$ cat src/rtl/rhythm_pkg.sv
// Shared definitions for the rhythm game: sound command codes, scheduler
// state encoding and the default tone timing at a 50 MHz clock.
package rhythm_pkg;

    typedef enum logic [1:0] {
        SND_MUTE    = 2'd0,
        SND_PERFECT = 2'd1,
        SND_GOOD    = 2'd2,
        SND_MISS    = 2'd3
    } snd_code_t;

    typedef enum logic [1:0] {
        ST_IDLE = 2'd0,
        ST_TONE = 2'd1,
        ST_GAP  = 2'd2
    } sched_state_t;

    localparam int DEF_DUR_CYCLES  = 5_000_000;
    localparam int DEF_GAP_CYCLES  = 500_000;
    localparam int DEF_DIV_PERFECT = 23_889;
    localparam int DEF_DIV_GOOD    = 31_888;
    localparam int DEF_DIV_MISS    = 95_557;
    localparam int DEF_FIFO_DEPTH  = 4;

    function automatic int max3(input int a, input int b, input int c);
        int m;
        m = (a > b) ? a : b;
        return (m > c) ? m : c;
    endfunction

endpackage

$ cat src/rtl/sound_cmd_fifo.sv
// Small queue of pending sound codes. A pop and a push on the same edge are
// both accepted even when full; flush empties the queue in one cycle.
module sound_cmd_fifo #(
    parameter int DEPTH = 4,
    parameter int WIDTH = 2
) (
    input  logic             i_Clk,
    input  logic             i_Rst,
    input  logic             i_Flush,
    input  logic             i_Push,
    input  logic             i_Pop,
    input  logic [WIDTH-1:0] i_Data,
    output logic [WIDTH-1:0] o_Head,
    output logic             o_Full,
    output logic             o_Empty
);

    localparam int PTR_W = $clog2(DEPTH);
    localparam int CNT_W = $clog2(DEPTH) + 1;

    logic [WIDTH-1:0] mem [DEPTH];
    logic [PTR_W-1:0] rd_ptr;
    logic [PTR_W-1:0] wr_ptr;
    logic [CNT_W-1:0] count;
    logic             push_acc;
    logic             pop_acc;

    assign o_Full   = (count == CNT_W'(DEPTH));
    assign o_Empty  = (count == '0);
    assign pop_acc  = i_Pop && !o_Empty;
    assign push_acc = i_Push && (!o_Full || pop_acc);
    assign o_Head   = mem[rd_ptr];

    // NOTE: sequential state uses non-blocking (<=) so every register samples
    // the pre-edge values of the others, whatever order the simulator runs in.
    always_ff @(posedge i_Clk or negedge i_Rst) begin
        if (!i_Rst) begin
            rd_ptr <= '0;
            wr_ptr <= '0;
            count  <= '0;
        end else if (i_Flush) begin
            rd_ptr <= '0;
            wr_ptr <= '0;
            count  <= '0;
        end else begin
            if (push_acc) wr_ptr <= wr_ptr + 1'b1;
            if (pop_acc)  rd_ptr <= rd_ptr + 1'b1;
            if (push_acc && !pop_acc)      count <= count + 1'b1;
            else if (pop_acc && !push_acc) count <= count - 1'b1;
        end
    end

    // NOTE: the storage array has no reset; count guards every read, so
    // clearing it would only cost reset fan-out.
    always_ff @(posedge i_Clk) begin
        if (push_acc && !i_Flush) mem[wr_ptr] <= i_Data;
    end

endmodule

$ cat src/rtl/sound_scheduler.sv
// Plays queued judgement sounds on the piezo as fixed-length square-wave
// tones separated by silent gaps; a Miss cuts short a Perfect/Good tone.
module sound_scheduler
    import rhythm_pkg::*;
#(
    parameter int DUR_CYCLES  = DEF_DUR_CYCLES,
    parameter int GAP_CYCLES  = DEF_GAP_CYCLES,
    parameter int DIV_PERFECT = DEF_DIV_PERFECT,
    parameter int DIV_GOOD    = DEF_DIV_GOOD,
    parameter int DIV_MISS    = DEF_DIV_MISS,
    parameter int FIFO_DEPTH  = DEF_FIFO_DEPTH
) (
    input  logic       i_Clk,
    input  logic       i_Rst,
    input  logic [1:0] i_Sound_Cmd,
    input  logic       i_Enable,
    output logic       o_Piezo,
    output logic [1:0] o_Active_Cmd,
    output logic       o_Busy,
    output logic       o_Drop
);

    localparam int DUR_W  = (DUR_CYCLES > 1) ? $clog2(DUR_CYCLES) : 1;
    localparam int GAP_W  = (GAP_CYCLES > 1) ? $clog2(GAP_CYCLES) : 1;
    localparam int HALF_M = max3(DIV_PERFECT, DIV_GOOD, DIV_MISS);
    localparam int HALF_W = (HALF_M > 1) ? $clog2(HALF_M) : 1;

    localparam logic [DUR_W-1:0]  DUR_LAST  = DUR_W'(DUR_CYCLES - 1);
    localparam logic [GAP_W-1:0]  GAP_LAST  = GAP_W'(GAP_CYCLES - 1);
    localparam logic [HALF_W-1:0] PERF_LAST = HALF_W'(DIV_PERFECT - 1);
    localparam logic [HALF_W-1:0] GOOD_LAST = HALF_W'(DIV_GOOD - 1);
    localparam logic [HALF_W-1:0] MISS_LAST = HALF_W'(DIV_MISS - 1);

    sched_state_t      state_q, state_d;
    snd_code_t         active_q, active_d;
    logic              piezo_q, piezo_d;
    logic              drop_q, drop_d;
    logic [DUR_W-1:0]  dur_q, dur_d;
    logic [GAP_W-1:0]  gap_q, gap_d;
    logic [HALF_W-1:0] half_q, half_d;
    logic [HALF_W-1:0] half_last;

    logic       fifo_push, fifo_pop, fifo_flush;
    logic       fifo_full, fifo_empty;
    logic [1:0] fifo_head;
    logic       preempt;

    sound_cmd_fifo #(.DEPTH(FIFO_DEPTH), .WIDTH(2)) u_fifo (
        .i_Clk   (i_Clk),
        .i_Rst   (i_Rst),
        .i_Flush (fifo_flush),
        .i_Push  (fifo_push),
        .i_Pop   (fifo_pop),
        .i_Data  (i_Sound_Cmd),
        .o_Head  (fifo_head),
        .o_Full  (fifo_full),
        .o_Empty (fifo_empty)
    );

    always_comb begin
        case (active_q)
            SND_GOOD: half_last = GOOD_LAST;
            SND_MISS: half_last = MISS_LAST;
            default:  half_last = PERF_LAST;
        endcase
    end

    assign preempt = (state_q == ST_TONE) && (i_Sound_Cmd == SND_MISS) &&
                     ((active_q == SND_PERFECT) || (active_q == SND_GOOD));

    // NOTE: every output of this block is assigned a default first, so no
    // path through the case leaves a signal unassigned and infers a latch.
    always_comb begin
        state_d    = state_q;
        active_d   = active_q;
        piezo_d    = piezo_q;
        dur_d      = dur_q;
        gap_d      = gap_q;
        half_d     = half_q;
        drop_d     = 1'b0;
        fifo_push  = 1'b0;
        fifo_pop   = 1'b0;
        fifo_flush = 1'b0;

        if (!i_Enable) begin
            state_d    = ST_IDLE;
            active_d   = SND_MUTE;
            piezo_d    = 1'b0;
            dur_d      = '0;
            gap_d      = '0;
            half_d     = '0;
            fifo_flush = 1'b1;
        end else if (preempt) begin
            state_d    = ST_TONE;
            active_d   = SND_MISS;
            piezo_d    = 1'b0;
            dur_d      = '0;
            half_d     = '0;
            fifo_flush = 1'b1;
        end else begin
            fifo_push = (i_Sound_Cmd != SND_MUTE);
            case (state_q)
                ST_IDLE: begin
                    if (!fifo_empty) begin
                        fifo_pop = 1'b1;
                        state_d  = ST_TONE;
                        active_d = snd_code_t'(fifo_head);
                        piezo_d  = 1'b0;
                        dur_d    = '0;
                        half_d   = '0;
                    end
                end
                ST_TONE: begin
                    if (dur_q == DUR_LAST) begin
                        state_d  = ST_GAP;
                        active_d = SND_MUTE;
                        piezo_d  = 1'b0;
                        dur_d    = '0;
                        half_d   = '0;
                        gap_d    = '0;
                    end else begin
                        dur_d = dur_q + 1'b1;
                        if (half_q == half_last) begin
                            piezo_d = !piezo_q;
                            half_d  = '0;
                        end else begin
                            half_d = half_q + 1'b1;
                        end
                    end
                end
                ST_GAP: begin
                    piezo_d = 1'b0;
                    if (gap_q == GAP_LAST) begin
                        state_d = ST_IDLE;
                        gap_d   = '0;
                    end else begin
                        gap_d = gap_q + 1'b1;
                    end
                end
                default: state_d = ST_IDLE;
            endcase
            // A same-edge pop frees the slot, so only a full, non-popping queue drops.
            drop_d = fifo_push && fifo_full && !fifo_pop;
        end
    end

    always_ff @(posedge i_Clk or negedge i_Rst) begin
        if (!i_Rst) begin
            state_q  <= ST_IDLE;
            active_q <= SND_MUTE;
            piezo_q  <= 1'b0;
            drop_q   <= 1'b0;
            dur_q    <= '0;
            gap_q    <= '0;
            half_q   <= '0;
        end else begin
            state_q  <= state_d;
            active_q <= active_d;
            piezo_q  <= piezo_d;
            drop_q   <= drop_d;
            dur_q    <= dur_d;
            gap_q    <= gap_d;
            half_q   <= half_d;
        end
    end

    assign o_Piezo      = piezo_q;
    assign o_Active_Cmd = active_q;
    assign o_Drop       = drop_q;
    assign o_Busy       = (state_q != ST_IDLE) || !fifo_empty;

endmodule

$ cat config.mk
export PLATFORM = ihp-sg13g2
export DESIGN_NAME = sound_scheduler
export DESIGN_NICKNAME = d
export VERILOG_FILES = /design/src/rtl/rhythm_pkg.sv /design/src/rtl/sound_cmd_fifo.sv /design/src/rtl/sound_scheduler.sv
export SDC_FILE = /design/constraint.sdc
export NUM_CORES = 1
export LEC_CHECK = 0
export ABC_AREA = 1
export BUFFER_PORTS_ARGS = -buffer_cell sg13g2_buf_2
export CAP_MARGIN = 20
export CORE_MARGIN = 30
export CORE_UTILIZATION = 35
export CTS_BUF_LIST = sg13g2_buf_2
export CTS_CLUSTER_DIAMETER = 120
export CTS_CLUSTER_SIZE = 6
export DETAILED_ROUTE_END_ITERATION = 8
export PLACE_DENSITY_LB_ADDON = 0.2
export SYNTH_ARGS = -nofsm -noshare
export SYNTH_HDL_FRONTEND = slang
export SYNTH_SLANG_ARGS = --single-unit
$ cat constraint.sdc
create_clock -name i_Clk -period 1.8 [get_ports i_Clk]
set_input_delay 0.18 -clock i_Clk [delete_from_list [all_inputs] [get_ports i_Clk]]
set_output_delay 0.18 -clock i_Clk [all_outputs]
set_load 0.01 [all_outputs]
$ cat ihp-sg13g2_excerpts/config.mk
# Some lines of ihp-sg13g2/config.mk
# A value set with ?= is a default, which the design's own settings replace.
export DONT_USE_CELLS += \
sg13g2_lgcp_1 \
sg13g2_sighold \
sg13g2_slgcp_1 \
sg13g2_dfrbp_2
export IO_PLACER_V ?= Metal2
export IO_PLACER_H ?= Metal3
export MIN_ROUTING_LAYER    ?= Metal2
export MAX_ROUTING_LAYER    ?= Metal5
$ cat ihp-sg13g2_excerpts/tech.lef
# Some lines of ihp-sg13g2/lef/sg13g2_tech.lef
LAYER Metal1
  TYPE ROUTING ;
  DIRECTION HORIZONTAL ;
  PITCH 0.42 ;
  WIDTH 0.16 ;
END Metal1
LAYER Metal2
  TYPE ROUTING ;
  DIRECTION VERTICAL ;
  PITCH 0.48 ;
  WIDTH 0.20 ;
END Metal2
LAYER Metal3
  TYPE ROUTING ;
  DIRECTION HORIZONTAL ;
  PITCH 0.42 ;
  WIDTH 0.20 ;
END Metal3
LAYER Metal4
  TYPE ROUTING ;
  DIRECTION VERTICAL ;
  PITCH 0.48 ;
  WIDTH 0.20 ;
END Metal4
LAYER Metal5
  TYPE ROUTING ;
  DIRECTION HORIZONTAL ;
  PITCH 0.42 ;
  WIDTH 0.20 ;
END Metal5
# Some lines of ihp-sg13g2/lef/sg13g2_stdcell.lef
SITE CoreSite
  CLASS CORE ;
  SIZE 0.48 BY 3.78 ;
END CoreSite
$ cat ihp-sg13g2_excerpts/setRC.tcl
# Some lines of ihp-sg13g2/setRC.tcl
# kohm/um and pF/um, for estimates until the routed wires are extracted.
set_layer_rc -layer Metal2 -resistance 2.53519E-03 -capacitance 1.69121E-04
set_layer_rc -layer Metal3 -resistance 1.54329E-03 -capacitance 1.82832E-04
set_layer_rc -layer Metal4 -resistance 6.31424E-04 -capacitance 1.66454E-04
set_layer_rc -layer Metal5 -resistance 6.84051E-04 -capacitance 8.57431E-05
set_wire_rc -signal -resistance 2.07259E-03 -capacitance 1.73072E-04
set_wire_rc -clock -resistance 2.48603E-03 -capacitance 1.44812E-04
$ cat ihp-sg13g2_excerpts/cells.lib
/* Excerpt of the cell library that the flow read, with its values unchanged. Cells: for some kinds
   of gate, the type with the most total area after synthesis of the first run. Some cells of the
   worst setup path after layout of the first run are included. Delay tables are given for some arcs
   of that path. Further tables are examples, with their first few index points only. Other cells,
   attributes and tables are omitted. */
/* ihp-sg13g2/lib/sg13g2_stdcell_typ_1p20V_25C.lib */
library (sg13g2_stdcell_typ_1p20V_25C) {
  delay_model : table_lookup;
  capacitive_load_unit (1,pf);
  leakage_power_unit : "1pW";
  time_unit : "1ns";
  voltage_unit : "1V";
  nom_temperature : 25;
  nom_voltage : 1.2;
  operating_conditions (sg13g2_stdcell_typ_1p20V_25C) {
    process : 1;
    temperature : 25;
    voltage : 1.2;
  }
  power_lut_template (POWER_7x7ds1) {
    variable_1 : input_transition_time;
    variable_2 : total_output_net_capacitance;
  }
  lu_table_template (TIMING_DELAY_7x7ds1) {
    variable_1 : input_net_transition;
    variable_2 : total_output_net_capacitance;
  }
  power_lut_template (passive_POWER_7x1ds1) {
    variable_1 : input_transition_time;
  }
  cell (sg13g2_dfrbpq_1) {
    area : 48.9888;
    cell_leakage_power : 510.516;
    pin (Q) {
      direction : "output";
      function : "IQ";
    }
    pin (CLK) {
      direction : "input";
      capacitance : 0.00276968;
      rise_capacitance : 0.00296935;
      fall_capacitance : 0.00253673;
      internal_power () {
        rise_power (passive_POWER_7x1ds1) {
          index_1 ("0.0186, 0.0966");
          values ( \
            "0.0110468, 0.0106605" \
          );
        }
      }
    }
    pin (D) {
      direction : "input";
      capacitance : 0.00141962;
      rise_capacitance : 0.00140953;
      fall_capacitance : 0.00142972;
    }
    pin (RESET_B) {
      direction : "input";
      capacitance : 0.00508666;
      rise_capacitance : 0.00509659;
      fall_capacitance : 0.00507838;
    }
    ff (IQ,IQN) {
      clear : "RESET_B'";
      clocked_on : "CLK";
      next_state : "D";
    }
  }
  cell (sg13g2_inv_2) {
    area : 7.2576;
    pin (Y) {
      direction : "output";
      function : "!(A)";
      timing () {
        related_pin : "A";
        timing_sense : negative_unate;
        timing_type : combinational;
        cell_rise (TIMING_DELAY_7x7ds1) {
          index_1 ("0.0186, 0.0966, 0.174, 0.3294, 0.6408, 1.263, 2.5074");
          index_2 ("0.001, 0.0468, 0.078, 0.1296, 0.216, 0.36, 0.6");
          values ( \
            "0.0178818, 0.0843021, 0.127549, 0.198992, 0.318416, 0.517816, 0.849262", \
            "0.0336635, 0.126716, 0.171697, 0.243441, 0.362913, 0.562381, 0.893961", \
            "0.0413265, 0.160105, 0.210484, 0.285225, 0.40538, 0.604393, 0.936297", \
            "0.0504743, 0.212087, 0.275556, 0.362528, 0.490817, 0.692684, 1.02415", \
            "0.0607632, 0.287058, 0.372857, 0.486796, 0.641531, 0.862875, 1.20346", \
            "0.0707555, 0.383972, 0.507, 0.661913, 0.86813, 1.14253, 1.5285", \
            "0.0768273, 0.504002, 0.678295, 0.903117, 1.18919, 1.56176, 2.05379" \
          );
        }
      }
    }
    pin (A) {
      direction : "input";
      capacitance : 0.00567488;
      rise_capacitance : 0.0057764;
      fall_capacitance : 0.00557335;
    }
  }
  cell (sg13g2_nand2_1) {
    area : 7.2576;
    cell_leakage_power : 81.2456;
    pin (Y) {
      direction : "output";
      function : "!(A*B)";
      timing () {
        related_pin : "A";
        timing_sense : negative_unate;
        timing_type : combinational;
        cell_fall (TIMING_DELAY_7x7ds1) {
          index_1 ("0.0186, 0.0966, 0.174, 0.3294, 0.6408, 1.263, 2.5074");
          index_2 ("0.001, 0.0234, 0.039, 0.0648, 0.108, 0.18, 0.3");
          values ( \
            "0.0301493, 0.124142, 0.187883, 0.29313, 0.469409, 0.762919, 1.25192", \
            "0.0529312, 0.165599, 0.230177, 0.335584, 0.511926, 0.805905, 1.2946", \
            "0.0657727, 0.201198, 0.27019, 0.377409, 0.55381, 0.84744, 1.33675", \
            "0.083334, 0.257155, 0.338092, 0.455491, 0.636576, 0.930417, 1.41947", \
            "0.108238, 0.339725, 0.442995, 0.58445, 0.789091, 1.09727, 1.58804", \
            "0.142924, 0.458353, 0.594399, 0.778627, 1.03151, 1.38982, 1.91688", \
            "0.191579, 0.617376, 0.80621, 1.05328, 1.38733, 1.84044, 2.47157" \
          );
        }
      }
    }
    pin (A) {
      direction : "input";
      capacitance : 0.00288593;
      rise_capacitance : 0.00292764;
      fall_capacitance : 0.00284422;
    }
    pin (B) {
      direction : "input";
      capacitance : 0.00297812;
      rise_capacitance : 0.00309603;
      fall_capacitance : 0.0028602;
    }
  }
  cell (sg13g2_nor2_1) {
    area : 7.2576;
    cell_leakage_power : 82.9235;
    pin (Y) {
      direction : "output";
      function : "!(A+B)";
      internal_power () {
        related_pin : "B";
        rise_power (POWER_7x7ds1) {
          index_1 ("0.0186, 0.0966, 0.174");
          index_2 ("0.001, 0.0234");
          values ( \
            "0.00214703, 0.00254861", \
            "0.00206685, 0.00230515", \
            "0.00221496, 0.00228389" \
          );
        }
      }
    }
    pin (A) {
      direction : "input";
      capacitance : 0.00304068;
      rise_capacitance : 0.00301218;
      fall_capacitance : 0.00306918;
    }
    pin (B) {
      direction : "input";
      capacitance : 0.00291906;
      rise_capacitance : 0.00299277;
      fall_capacitance : 0.00284534;
    }
  }
  cell (sg13g2_nor2_2) {
    area : 10.8864;
    pin (Y) {
      direction : "output";
      function : "!(A+B)";
      timing () {
        related_pin : "B";
        timing_sense : negative_unate;
        timing_type : combinational;
        cell_rise (TIMING_DELAY_7x7ds1) {
          index_1 ("0.0186, 0.0966, 0.174, 0.3294, 0.6408, 1.263, 2.5074");
          index_2 ("0.001, 0.0234, 0.039, 0.0648, 0.108, 0.18, 0.3");
          values ( \
            "0.0310609, 0.0993172, 0.144975, 0.219761, 0.344584, 0.552478, 0.899323", \
            "0.0515849, 0.133242, 0.179925, 0.255235, 0.380412, 0.588677, 0.935714", \
            "0.062146, 0.161613, 0.212425, 0.289809, 0.415365, 0.623506, 0.970105", \
            "0.0767924, 0.204997, 0.266687, 0.354271, 0.486423, 0.696637, 1.04305", \
            "0.0960221, 0.26652, 0.346924, 0.456857, 0.612191, 0.839146, 1.19266", \
            "0.121341, 0.34647, 0.454533, 0.599503, 0.797765, 1.07213, 1.46405", \
            "0.153764, 0.45101, 0.594452, 0.790402, 1.05603, 1.41106, 1.90204" \
          );
        }
      }
    }
    pin (A) {
      direction : "input";
      capacitance : 0.00580332;
      rise_capacitance : 0.0057576;
      fall_capacitance : 0.00584904;
    }
    pin (B) {
      direction : "input";
      capacitance : 0.00560432;
      rise_capacitance : 0.00575112;
      fall_capacitance : 0.00545751;
    }
  }
}
Yosys cells after proc, flatten, opt, wreduce, memory -nomap -nowiden
Memory sizes are Yosys's and may differ from the RTL's.
Cells that the tools add are included.
{"block": "classes", "eq_ne": 19, "addsub": 7, "mux": 55, "n_reduce_logical": 31}
{"op": "$mux W23", "n": 4}
{"op": "$mux W17", "n": 5}
{"op": "$mux W19", "n": 4}
{"op": "$pmux W17 S2", "n": 2}
{"op": "$pmux W23 S2", "n": 1}
{"op": "$pmux W19 S2", "n": 1}
{"op": "$mux W2", "n": 13}
{"op": "$add A23 B1 Y23 const B", "n": 1}
{"op": "$eq A23 B23 Y1 const B", "n": 1}
{"op": "$add A19 B1 Y19 const B", "n": 1}
{"op": "$eq A19 B19 Y1 const B", "n": 1}
{"op": "$mux W1", "n": 19}
{"op": "$add A17 B1 Y17 const B", "n": 1}
{"op": "$eq A17 B17 Y1", "n": 1}
{"op": "$reduce_and A3 Y1", "n": 4}
{"op": "$logic_and A1 B1 Y1", "n": 9}
{"op": "$mux W3", "n": 3}
{"op": "$eq A2 B2 Y1 const B", "n": 4}
{"op": "$ne A4 B4 Y1 const B", "n": 2}
{"op": "$reduce_bool A2 Y1", "n": 4}
{"op": "$logic_not A1 Y1", "n": 7}
{"op": "$pmux W2 S3", "n": 1}
{"op": "$ne A5 B1 Y1 const B", "n": 1}
{"op": "$ne A5 B3 Y1 const B", "n": 1}
{"op": "17 further kinds", "n": 21}
{"block": "totals", "in_bits": 5, "register_bits": 72, "ram_bits": 8, "n_memories": 1, "word_cells": 123, "output_inout_bits": 5}
{"memory": "u_fifo.mem", "depth": 4, "width": 2, "read_ports": 1, "rd_ports_with_merged_regs": 0, "wr": 1, "line_no": "sound_cmd_fifo.sv:21", "text": "logic [WIDTH-1:0] mem [DEPTH];"}

Longest topological paths before layout
Gate-level depths: netlist of the first run.
{"block": "logic_depth", "word_depth": 15, "mapped_depth": 17, "depth_no_buf": 16}

Modules after synthesis
Synthesis of the first run repeated with hierarchy kept, for this count alone.
{"block": "unflattened", "hier_cells": 547, "hier_area_um2": 7781.8}
{"mod": "sound_scheduler", "area_each_um2": 6330.3, "instances": 1, "cells_per_inst": 448, "seq_area_each_um2": 3184.3}
{"mod": "sound_cmd_fifo", "area_each_um2": 1451.4, "instances": 1, "cells_per_inst": 99, "seq_area_each_um2": 734.8}

Worst setup path after synthesis of the first run
No wires, ideal clock.
{"block": "synth_path", "path_kind": "register to register", "startpoint": "register state_q[0]", "endpoint": "register half_q[16]", "t_required_ns": 1.680, "stages_incl_launch_ff": 17, "path_buffers": 1, "setup_ns": 0.120, "path_slack_ns": 0.395, "synth_period_minus_slack_ns": 1.405, "arrival_ns": 1.285, "path_cell_list": "dfrbpq_1 nand2_2 nor3_1 nand2b_1 nand2_2 nor2_2 nor2b_1 buf_4 inv_4 nor2b_2 nand2_2 nor2_2 nand2_1 inv_1 nand2_1 nand2_1 nor2b_1"}
{"block": "synth_via", "elab_chain_len": 5, "word_cells_on_any_way": 10, "cone_classes": "eq/ne (3); mux (3); reduce/logical (4)"}
{"item": "from (decl)", "line_no": "sound_scheduler.sv:34", "text": "sched_state_t state_q, state_d;"}
{"item": "from (signal assigned)", "line_no": "sound_scheduler.sv:157", "text": "state_q <= state_d;"}
{"item": "$eq A2 B1 Y1", "line_no": "sound_scheduler.sv:68, sound_scheduler.sv:102"}
{"item": "$logic_and A1 B1 Y1 (2 in a row)", "line_no": "sound_scheduler.sv:68", "text": "assign preempt = (state_q == ST_TONE) && (i_Sound_Cmd == SND_MISS) &&"}
{"item": "$ne A4 B1 Y1 (no source line), or another cell as far along"}
{"item": "$reduce_and A2 Y1 (no source line) / $mux W17 (equally long branches)"}
{"item": "to (signal assigned)", "line_no": "sound_scheduler.sv:163", "text": "half_q <= half_d;"}
{"item": "to (decl)", "line_no": "sound_scheduler.sv:40", "text": "logic [HALF_W-1:0] half_q, half_d;"}
Parallel ways exist; a longest one is shown, timed or not.
A chain may end at the register's enable or synchronous reset.

Worst setup path in the final report of the first run
{"block": "layout_path", "startpoint": "register dur_q[0]", "endpoint": "register gap_q[7]"}
{"block": "layout_via", "elab_chain_len": 3}
{"item": "from (decl)", "line_no": "sound_scheduler.sv:38", "text": "logic [DUR_W-1:0] dur_q, dur_d;"}
{"item": "from (signal assigned)", "line_no": "sound_scheduler.sv:161", "text": "dur_q <= dur_d;"}
{"item": "$eq A23 B23 Y1", "line_no": "sound_scheduler.sv:114", "text": "if (dur_q == DUR_LAST) begin"}
{"item": "$ne A3 B2 Y1 (no source line)"}
{"item": "$reduce_and A3 Y1 (no source line)"}
{"item": "to (signal assigned)", "line_no": "sound_scheduler.sv:162", "text": "gap_q <= gap_d;"}
{"item": "to (decl)", "line_no": "sound_scheduler.sv:39", "text": "logic [GAP_W-1:0] gap_q, gap_d;"}
No other way between the ends.

Use of the excerpt's cells after synthesis of the first run
{"cell_type": "dfrbpq_1", "n": 80, "area_um2": 3919.1}
{"cell_type": "nor2_1", "n": 72, "area_um2": 522.5}
{"cell_type": "nand2_1", "n": 64, "area_um2": 464.5}
{"cell_type": "nor2_2", "n": 8, "area_um2": 87.1}
{"cell_type": "inv_2", "n": 2, "area_um2": 14.5}
{"cell_type": "other types (25)", "n": 291, "area_um2": 2538.3}
{"cell_type": "total", "n": 517, "area_um2": 7546.0}

Cell delays on the worst setup path of the routed design of the first run
Loads are pin plus wire capacitance. Wire resistance can move a delay away from a plain table lookup.
{"block": "layout_launch", "path_kind": "register to register", "launch_clock_arrival_ns": 0.3280}
{"cell_type": "dfrbpq_1", "pins": "CLK to Q", "edges": "rise to rise", "wire_delay_in_ns": 0.0000, "input_slew_ns": 0.0640, "fanout": 3, "load_cap_pF": 0.0106, "arc_delay_ns": 0.2063}
{"cell_type": "nand3_1", "pins": "B to Y", "edges": "rise to fall", "wire_delay_in_ns": 0.0001, "input_slew_ns": 0.0524, "fanout": 3, "load_cap_pF": 0.0124, "arc_delay_ns": 0.1353}
{"cell_type": "nor2_2", "pins": "B to Y", "edges": "fall to rise", "wire_delay_in_ns": 0.0001, "input_slew_ns": 0.1251, "fanout": 4, "load_cap_pF": 0.0165, "arc_delay_ns": 0.1164}
{"cell_type": "nand2_1", "pins": "A to Y", "edges": "rise to fall", "wire_delay_in_ns": 0.0001, "input_slew_ns": 0.0987, "fanout": 2, "load_cap_pF": 0.0093, "arc_delay_ns": 0.0950}
{"cell_type": "nor2_1", "pins": "B to Y", "edges": "fall to rise", "wire_delay_in_ns": 0.0000, "input_slew_ns": 0.0742, "fanout": 2, "load_cap_pF": 0.0084, "arc_delay_ns": 0.0984}
{"cell_type": "nand4_1", "pins": "A to Y", "edges": "rise to fall", "wire_delay_in_ns": 0.0001, "input_slew_ns": 0.0921, "fanout": 2, "load_cap_pF": 0.0140, "arc_delay_ns": 0.1898}
{"cell_type": "nand2_1", "pins": "A to Y", "edges": "fall to rise", "wire_delay_in_ns": 0.0002, "input_slew_ns": 0.1866, "fanout": 2, "load_cap_pF": 0.0125, "arc_delay_ns": 0.1129}
{"cell_type": "nand2_2", "pins": "A to Y", "edges": "rise to fall", "wire_delay_in_ns": 0.0002, "input_slew_ns": 0.0902, "fanout": 5, "load_cap_pF": 0.0257, "arc_delay_ns": 0.1112}
{"cell_type": "inv_2", "pins": "A to Y", "edges": "fall to rise", "wire_delay_in_ns": 0.0001, "input_slew_ns": 0.1002, "fanout": 5, "load_cap_pF": 0.0198, "arc_delay_ns": 0.0725}
{"cell_type": "buf_1", "pins": "A to X", "edges": "rise to rise", "wire_delay_in_ns": 0.0002, "input_slew_ns": 0.0599, "fanout": 7, "load_cap_pF": 0.0306, "arc_delay_ns": 0.1532}
{"cell_type": "nand2b_1", "pins": "B to Y", "edges": "rise to fall", "wire_delay_in_ns": 0.0004, "input_slew_ns": 0.1304, "fanout": 2, "load_cap_pF": 0.0079, "arc_delay_ns": 0.1026}
{"cell_type": "a221oi_1", "pins": "B1 to Y", "edges": "fall to rise", "wire_delay_in_ns": 0.0001, "input_slew_ns": 0.0682, "fanout": 1, "load_cap_pF": 0.0024, "arc_delay_ns": 0.1250}
{"block": "layout_capture", "arrival_ns": 1.8480, "t_required_ns": 2.0029, "path_slack_ns": 0.1550}

==> results of run 1 <==
==> cells in the mapped netlist (all sizes together) <==
library cell,number
a21o,2
a21oi,34
a221oi,6
a22oi,2
and2,3
and3,7
buf,7
dfrbpq,80
inv,81
nand2,68
nand2b,8
nand3,24
nand3b,3
nand4,20
nor2,80
nor2b,9
nor3,39
nor4,6
o21ai,33
or2,1
tiehi,1
xnor2,3
==> power groups by stage <==
stage	registers [uW]	clock network (uW)	logic (uW)
2_1_floorplan	2860	0	720
3_3_place_gp	2890	0	1050
3_5_place_dp	2890	0	1060
4_1_cts	2850	592	1060
5_1_grt	2860	660	1210
6_report	2850	563	1060
==> final timing paths <==
path	start	endpoint	slack, ns	cells after the start
max reg2reg	dur_q[0]	gap_q[7]	0.15	11
min in group i_Clk	i_Enable	u_fifo.rd_ptr[0]	0.17	4
max	dur_q[0]	gap_q[7]	0.15	11
min	i_Rst	gap_q[7]	0.08	1
min reg2reg	gap_q[18]	gap_q[18]	0.29	1
max in group asynchronous	i_Rst	dur_q[22]	1.19	3
==> sequential cells by signal (all words and copies together) (netlist names) <==
| register | flops |
|---|---|
| half_q | 17 |
| u_fifo.wr_ptr | 2 |
| gap_q | 19 |
| u_fifo.count | 3 |
| u_fifo.mem | 8 |
| o_Drop | 1 |
| o_Piezo | 1 |
| o_Active_Cmd | 2 |
| state_q | 2 |
| dur_q | 23 |
| u_fifo.rd_ptr | 2 |
==> layout make-up <==
cell class / instances / area share
timing repair buffer: 44 / 0.0429
multi-input combinational: 348 / 0.387
inverter: 81 / 0.0560
clock buffer: 17 / 0.0192
sequential: 80 / 0.488
tie: 8 / 0.00722
==> timing repair <==
action,CTS,global route
resized for setup,0,5
endpoints found under the setup margin,0,6
setup buffers,0,1
==> critical path: stages (launching register included) <==
cell,delay (ns)
dfrbpq_1,0.21
nand3_1,0.14
nor2_2,0.12
nand2_1,0.10
nor2_1,0.10
nand4_1,0.19
nand2_1,0.11
nand2_2,0.11
inv_2,0.07
buf_1,0.15
nand2b_1,0.10
a221oi_1,0.12
==> logic make-up (layout without fill, tap and decap cells) <==
family                    Yosys count  count (layout)  share of synthesized area
AOI/OAI and AO/OA                  77              77                     0.0983
xor gates and xnor gates            3               3                    0.00577
other                               1               8                   0.000962
and+or+nand+nor                   268             268                      0.307
DFF                                80              80                      0.519
buffers and inverters              88             142                     0.0688
==> layer usage <==
layer / GRT usage / part of all wire / vias up
Metal1: - / - / 1889
Metal2: 0.0969 / 0.51 / 1622
Metal3: 0.0734 / 0.48 / 41
Metal4: 0.000723 / 0.018 / 0
Metal5: 0 / 0 / -
==> metrics by stage <==
stage	std cells	total power, uW
after floorplan	524	3580
after global placement	560	3940
after detailed placement	560	3950
after CTS	577	4500
after global routing	578	4730
final	578	4470
==> key figures, run 1 <==
STA
  – RSZ-0062 raised after global routing: no
  – Rel. slew slack: 0.873
  – Final Hold Vio Count: 0
  – Max-fanout violation count: 1
  – Minimum clock period: 1.65 ns
  – Hold slack: 0.0755 ns
  – Worst Tran Pin Value: 0.318 ns
  – Setup TNS: 0 ns
  – Fin. max-slew vios: 0
  – Max Freq: 608 MHz
  – Setup Viol. Count Final: 0
  – Max Clock Skew: 0.0122 ns
  – Final cycle utilization of the critical path: 0.914
  – Worst setup margin: 0.155 ns

Floorplan
  – Num rows: 38
  – IO Count: 10
  – Die height: 207 microns
  – DIE AREA: 42800 sq um
  – Initial Util: 0.359
  – Core ar.: 21000 sq um
  – Die W: 207 microns
  – Tap Cells: 0

Power
  – Seq pwr share: 0.638
  – Leakage: 0.830 uW
  – Int Power: 3260 uW
  – Comb pwr share: 0.236
  – Clock share of power: 0.126
  – Sw frac: 0.269
  – Cell area power density: 556 nW/um^2
  – Maximum VDD drop: 3880 uV
  – NetSw: 1200 uW

Clock network
  – Longest Clk Path Bufs: 2
  – Clock sink count: 80
  – Clk Latency, worst-skew pair: 0.33 ns
  – H-Tree Depth: 4
  – Clock transition at path regs: 0.07 ns
  – Hold Buf Count CTS: 0
  – TritonCTS Buffers: 17
  – CTS tree: built
  – Root buffer cell: buf_2

Detailed routing
  – # DRC: 0
  – Vias per cell: 6.15
  – Metal4 Routed Length: 231 microns
  – WL/cell: 22.0 microns
  – Initial DRC count: 153
  – Post-route ant nets: 0
  – WL Metal3: 6070 microns
  – Drt first pass iters: 6
  – Final wirelength: 12700 microns
  – Wl on Metal2: 6440 microns
  – Via count: 3552

Global routing
  – First-pass GRT wire length: 21000 microns
  – Tot GR Track Use: 0.0422
  – Largest net degree at the start of global routing: 17
  – Antenna violations before repair: 0
  – GRT overflow: 0
  – Vias in the first global route: 3604

Critical path
  – Critical path peak fanout: 7
  – WP data arrival: 1.85 ns
  – Worst Path Required: 2.00 ns
  – Kind of critical path: register to register
  – Critical path endpoint category: register
  – Critical Path Source Type: register

Logic synthesis
  – FF+latch count, synth: 80
  – Cell taking the most area after synthesis: dfrbpq_1
  – Synthesized area: 7550 sq um
  – Synth warn: 1
  – Seq/Total Area, Yosys: 0.519
  – Synth unique cells: 30
  – Mean Syn Cell Area: 14.6 sq um
  – Area contributors post-synth: dfrbpq_1 (52%), nor2_1 (6.9%), nand2_1 (6.2%)
  – Synth top area share: 0.519
  – Gate count of the mapped netlist: 517

Run
  – Max cap viols: 0

Layout
  – Multi-input combinational cell area: 3110 sq um
  – Post-route cell area: 8040 sq um
  – Layout Utilization: 0.382
  – Most frequent cells in the layout: dfrbpq_1 (79), inv_1 (78), nor2_1 (72)
  – Reg area: 3920 sq um
  – N_diodes: 0
  – Most common cell after layout, fill and taps aside: dfrbpq_1
  – Nets@finish: 585
  – Layout cell share with drive strength beyond 1: 0.0917
  – Filler cells: 1342
  – Area grow syn2layout: 6.52%

Placed design
  – I/O Buffers: 9
  – HPWL after DPL: 9950 microns
  – DP Area: 7860 sq um
  – Post-place setup slack: 0.0685 ns
  – Placer Congestion: 0.466

Run status
  – Failing checks: fanout limit
  – Outcome: finished, violations left

Worst hold path
  – Worst hold path class: primary input to asynchronous set/reset pin
No activity file was read; power rests on OpenSTA's default activity.
==> run 2: changes to the inputs <==
- REMOVE_ABC_BUFFERS: not set -> 1
==> key figures, run 2 (synthesized netlist as in run 1, its figures left out) <==
Run status
  – Failing checks: fanout limit
  – Outcome: finished, violations left

STA
  – Setup Viol. Count Final: 0 (unchanged)
  – Rel. slew slack: 0.889 (+0.0155)
  – Max Freq: 592 MHz (-2.5%)
  – Final cycle utilization of the critical path: 0.938 (+0.0238)
  – Worst Tran Pin Value: 0.279 ns (-0.0388 ns)
  – Max Clock Skew: 0.0114 ns (-0.000778 ns)
  – Minimum clock period: 1.69 ns (+0.0428 ns)
  – Final Hold Vio Count: 0 (unchanged)
  – Max-fanout violation count: 1 (unchanged)
  – Fin. max-slew vios: 0 (unchanged)
  – RSZ-0062 raised after global routing: yes
  – Hold slack: 0.208 ns (+0.133 ns)
  – Setup TNS: 0 ns (unchanged)

Placed design
  – HPWL after DPL: 10100 microns (+1.5%)
  – Placed Cells: 555 (-0.89%)
  – I/O Buffers: 9 (unchanged)
  – Placer Congestion: 0.461 (-1.1%)

Global routing
  – Largest net degree at the start of global routing: 17 (unchanged)
  – GRT overflow: 0 (unchanged)
  – Tot GR Track Use: 0.0433 (+0.00109)
  – Vias in the first global route: 3594 (-0.28%)
  – First-pass GRT wire length: 21500 microns (+2.4%)
  – Antenna violations before repair: 0 (unchanged)

Clock network
  – CTS tree: built
  – Clock sink count: 80 (unchanged)
  – TritonCTS Buffers: 17 (unchanged)
  – Longest Clk Path Bufs: 2 (unchanged)
  – Clk Latency, worst-skew pair: 0.34 ns (about the same)
  – Root buffer cell: buf_2
  – H-Tree Depth: 4 (unchanged)
  – Clock transition at path regs: 0.07 ns (about the same)

Layout
  – Nets@finish: 584 (-0.17%)
  – Biggest register: dur_q
  – N_diodes: 0 (unchanged)
  – Layout cell share with drive strength beyond 1: 0.101 (+0.00882)
  – Non-Filler Instances: 577 (-0.17%)
  – Most common cell after layout, fill and taps aside: dfrbpq_1
  – Top flop regs: dur_q (23), gap_q (19), half_q (17)
  – Most frequent cells in the layout: dfrbpq_1 (80), inv_1 (78), nor2_1 (71)
  – Max reg flops: 23 (unchanged)
  – Area grow syn2layout: 6.80%

Critical path
  – Worst Path Required: 2.01 ns (about the same)
  – Critical Path Source Type: register
  – Crit Reg-Reg Startpoint: dur_q[1]
  – WP data arrival: 1.90 ns (+0.05 ns)
  – Kind of critical path: register to register
  – Critical Path Start: dur_q[1]
  – Critical path endpoint category: register
  – Critical path peak fanout: 4 (-3)

Detailed routing
  – Initial DRC count: 97 (-37%)
  – WL Metal3: 5970 microns (-1.6%)
  – Vias per cell: 6.14 (about the same)
  – Wl on Metal2: 6860 microns (+6.5%)
  – Metal4 Routed Length: 270 microns (+17%)
  – Drt first pass iters: 4 (-2)
  – Via count: 3545 (-0.20%)
  – Final wirelength: 13100 microns (+2.8%)
  – # DRC: 0 (unchanged)
  – WL/cell: 22.7 microns (+3.0%)
  – Post-route ant nets: 0 (unchanged)

Run
  – Max cap viols: 0 (unchanged)

Floorplan
  – DIE AREA: 42800 sq um (unchanged)
  – Core ar.: 21000 sq um (unchanged)
  – Num rows: 38 (unchanged)
  – Tap Cells: 0 (unchanged)
  – Die height: 207 microns (unchanged)
  – Initial Util: 0.359 (unchanged)
  – Die W: 207 microns (unchanged)
  – IO Count: 10 (unchanged)

Power
  – Maximum VDD drop: 5740 uV (+48%)
  – Clock share of power: 0.125 (about the same)
  – NetSw: 1220 uW (+1.7%)
  – Leakage: 0.825 uW (-0.58%)
  – Comb pwr share: 0.247 (+0.011)
  – Seq pwr share: 0.628 (-0.010)
  – Int Power: 3280 uW (+0.45%)
  – Sw frac: 0.272 (+0.00243)
  – Cell area power density: 559 nW/um^2 (+0.51%)

Worst hold path
  – Worst hold path class: primary input to asynchronous set/reset pin
run 2: cell types whose count changed in the layout (fill, tap and decap cells not counted), sizes merged:
cell | before | now
buf | 61 | 59
dlygate4sd3 | 0 | 1
run 2: path summary, 6_finish.rpt:
check | to | slack (ns) | cells past startpoint
max | dur_q[19] | 0.11 | 9
max in group asynchronous | o_Drop | 1.26 | 3
max reg2reg | dur_q[19] | 0.11 | 9
min in group i_Clk | u_fifo.mem[0][0] | 0.21 | 4
min reg2reg | gap_q[18] | 0.29 | 1
min | u_fifo.rd_ptr[1] | 0.21 | 2
run 2: what timing repair did:
action	CTS	global route
hold endpoints to repair	0	1
endpoints found under the setup margin	4	28
gates resized for setup	0	8
setup buffers	1	3
hold buffers	0	1
pin swaps	1	2
run 2: cell type report:
type / instances / area [sq um]
Tie cell: 8 / 58.1
Multi-Input combinational cell: 348 / 3120
Timing Repair Buffer: 43 / 357
Fill cell: 1382 / 13000
Inverter: 81 / 450
Clock buffer: 17 / 154
Sequential cell: 80 / 3920
run 2: per-stage QoR:
step | setup WS (ns) | power (uW) | utilization | cell area [sq um]
final | 0.112 | 4500 | 0.383 | 8060
after detailed placement | -0.0285 | 3950 | 0.372 | 7830
after CTS | 0.0313 | 4500 | 0.380 | 7990
after floorplan | -0.0348 | 3540 | - | 7530
after global placement | 0.0366 | 3940 | 0.372 | 7830
after global routing | -0.0178 | 4770 | 0.383 | 8060
run 2: worst max-delay path, cell delays in order, from the launching register on:
cell and delay, ns:
dfrbpq_1 0.21, nand3_1 0.15, nor2_2 0.12, nand4_1 0.24, nor3_2 0.15, nand4_1 0.27
nor2_2 0.15, nand3_1 0.12, nor2b_1 0.10, nor2_2 0.05
run 2: power by group through the flow:
stage                     logic (uW)  registers (uW)  clock network (uW)
after floorplan                  672            2860                   0
after global placement          1070            2870                   0
after detailed placement        1080            2870                   0
after CTS                       1090            2830                 589
after global routing            1270            2840                 658
final                           1110            2830                 564
run 2: layer usage:
| layer | share of wire | GRT usage | up-vias |
|---|---|---|---|
| Metal5 | 0 | 0 | - |
| Metal4 | 0.021 | 0.000620 | 0 |
| Metal3 | 0.46 | 0.0725 | 48 |
| Metal2 | 0.52 | 0.103 | 1615 |
| Metal1 | - | - | 1882 |
==> run 3: changes to the inputs <==
- ABC_AREA: 1 -> 0
==> key figures, run 3 <==
Run status
  – Outcome: finished, violations left
  – Failing checks: fanout limit

Critical path
  – Kind of critical path: register to register
  – Critical Path Source Type: register
  – Worst Path Required: 2.05 ns (+0.04 ns)
  – Critical path endpoint category: register
  – Critical path peak fanout: 5 (+1)
  – R2r setup slk: 0.23 ns (+0.11 ns)
  – WP data arrival: 1.82 ns (-0.08 ns)

Layout
  – Post-route cell area: 8470 sq um (+5.1%)
  – Area grow syn2layout: 4.15%
  – Non-Filler Instances: 543 (-5.9%)
  – Biggest register: dur_q
  – Most common cell after layout, fill and taps aside: dfrbpq_1
  – N_diodes: 0 (unchanged)
  – Top flop regs: dur_q (23), gap_q (19), half_q (17)
  – Layout cell share with drive strength beyond 1: 0.0700 (-0.0305)
  – Max reg flops: 23 (unchanged)
  – Filler cells: 1478 (+6.9%)
  – Nets@finish: 550 (-5.8%)
  – Most frequent cells in the layout: dfrbpq_1 (80), nor2_1 (52), nand2_1 (49)

Floorplan
  – Initial Util: 0.353 (-0.00545)
  – Tap Cells: 0 (unchanged)
  – DIE AREA: 45100 sq um (+5.5%)
  – Die height: 212 microns (+2.7%)
  – Num rows: 40 (+5.3%)
  – IO Count: 10 (unchanged)
  – Core ar.: 23000 sq um (+9.4%)
  – Die W: 212 microns (+2.7%)

Placed design
  – Placer Congestion: 0.473 (+2.7%)
  – HPWL after DPL: 10300 microns (+2.2%)
  – I/O Buffers: 9 (unchanged)
  – Placed Cells: 525 (-5.4%)
  – DP Area: 8300 sq um (+6.0%)

Clock network
  – Clk Latency, worst-skew pair: 0.36 ns (+0.02 ns)
  – Clock sink count: 80 (unchanged)
  – Longest Clk Path Bufs: 2 (unchanged)
  – Hold Buf Count CTS: 0 (unchanged)
  – Root buffer cell: buf_2
  – TritonCTS Buffers: 17 (unchanged)
  – PostCTS Resize Cnt: 0 (unchanged)
  – H-Tree Depth: 4 (unchanged)
  – Total setup buffers inserted after CTS: 0 (-1)
  – CTS tree: built
  – Clock transition at path regs: 0.07 ns (about the same)

STA
  – Setup TNS: 0 ns (unchanged)
  – Max-fanout violation count: 1 (unchanged)
  – Fin. max-slew vios: 0 (unchanged)
  – Worst Tran Pin Value: 0.400 ns (+0.121 ns)
  – Minimum clock period: 1.57 ns (-0.115 ns)
  – Max Clock Skew: 0.0167 ns (+0.00524 ns)
  – Max Freq: 636 MHz (+7.3%)
  – Final cycle utilization of the critical path: 0.874 (-0.0638)
  – Hold slack: 0.0563 ns (-0.152 ns)
  – RSZ-0062 raised after global routing: no
  – Setup Viol. Count Final: 0 (unchanged)
  – Rel. slew slack: 0.841 (-0.0481)
  – Final Hold Vio Count: 0 (unchanged)

Global routing
  – GRT overflow: 0 (unchanged)
  – First-pass GRT wire length: 22000 microns (+2.1%)
  – Largest net degree at the start of global routing: 17 (unchanged)
  – Tot GR Track Use: 0.0422 (-0.00109)
  – Antenna violations before repair: 0 (unchanged)
  – Vias in the first global route: 3559 (-0.97%)

Detailed routing
  – WL/cell: 25.1 microns (+11%)
  – Vias per cell: 6.59 (+7.3%)
  – Post-route ant nets: 0 (unchanged)
  – Initial DRC count: 174 (+79%)
  – Via count: 3581 (+1.0%)
  – Drt first pass iters: 4 (unchanged)
  – # DRC: 0 (unchanged)
  – Final wirelength: 13700 microns (+4.2%)

Logic synthesis
  – Simple-Gate Fraction of Synth Area: 0.264 (-0.0432)
  – Cell taking the most area after synthesis: dfrbpq_1
  – Commonest cells post-synth: dfrbpq_1 (80), nor2_1 (52), nand2_1 (49)
  – Top FF cell, synth: dfrbpq_1
  – Mux cell area share after synthesis: 0.0362 (+0.0362)
  – Complex-gate fraction of the synthesized area: 0.102 (+0.00408)
  – Synth unique cells: 36 (+20%)
  – Largest family of logic cells by synthesized area: simple AND/OR/NAND/NOR gates
  – Synthesized area: 8130 sq um (+7.7%)
  – Seq/Total Area, Yosys: 0.482 (-0.0373)
  – Cell with the most instances after synthesis: dfrbpq_1
  – Mean Syn Cell Area: 16.4 sq um (+12%)
  – XOR/XNOR share of the synthesized area: 0.0678 (+0.0621)
  – Synth top area share: 0.482 (-0.0373)
  – Gate count of the mapped netlist: 497 (-3.9%)
  – Area contributors post-synth: dfrbpq_1 (48%), o21ai_1 (4.7%), nor2_1 (4.6%)
  – Synth warn: 1 (unchanged)
  – FF+latch count, synth: 80 (unchanged)

Run
  – Max cap viols: 0 (unchanged)

Power
  – Power, Total: 4210 uW (-6.4%)
  – Cell area power density: 497 nW/um^2 (-11%)
  – Leakage: 0.933 uW (+13%)
  – Maximum VDD drop: 3970 uV (-31%)

Worst hold path
  – Worst hold path class: primary input to register
[run 3: final timing paths]
check | startpoint | endpoint | cells past startpoint
setup / recovery | dur_q[2] | dur_q[14] | 6
hold / removal | i_Sound_Cmd[1] | u_fifo.mem[3][1] | 2
setup reg to reg | dur_q[2] | dur_q[14] | 6
hold reg to reg | dur_q[4] | dur_q[4] | 1
max in group asynchronous | i_Rst | half_q[10] | 5
min in group asynchronous | i_Rst | dur_q[10] | 2
[run 3: metal layers]
layer	wire, microns	GRT usage	share of wire
Metal4	244	0.000778	0.018
Metal5	17	0	0.0012
Metal3	6020	0.0672	0.44
Metal2	7370	0.105	0.54
[run 3: area by class of cell]
| class | count | area (sq um) | area share |
|---|---|---|---|
| sequential | 80 | 3920 | 0.463 |
| tie | 8 | 58.1 | 0.00686 |
| multi-input combinational | 366 | 3820 | 0.451 |
| timing repair buffer | 51 | 399 | 0.0471 |
| clock buffer | 17 | 154 | 0.0182 |
| inverter | 21 | 116 | 0.0137 |
[run 3: through the flow]
stage               utilization  setup WS [ns]
floorplan                     -          0.195
global placement          0.361          0.248
detailed placement        0.361          0.217
CTS                       0.367          0.206
global route              0.368         0.0532
finish                    0.368          0.227
[run 3: power breakdown]
group	total, uW	switching (uW)	internal [uW]
Clock	568	383	184
Sequential	2790	139	2660
Combinational	849	480	369
[run 3: logic make-up after synthesis]
family / count (synthesis)
XOR/XNOR: 38
AO/OA/AOI/OAI: 83
AND/OR/NAND/NOR: 231
other: 1
multiplexers: 14
flip-flops: 80
buffers and inverters: 50
[run 3: critical path: stages (launching register included)]
cell	delay [ns]
dfrbpq_1	0.25
nand3_1	0.21
nor4_1	0.36
and3_1	0.26
nand3_1	0.14
a21o_1	0.14
a21o_1	0.11
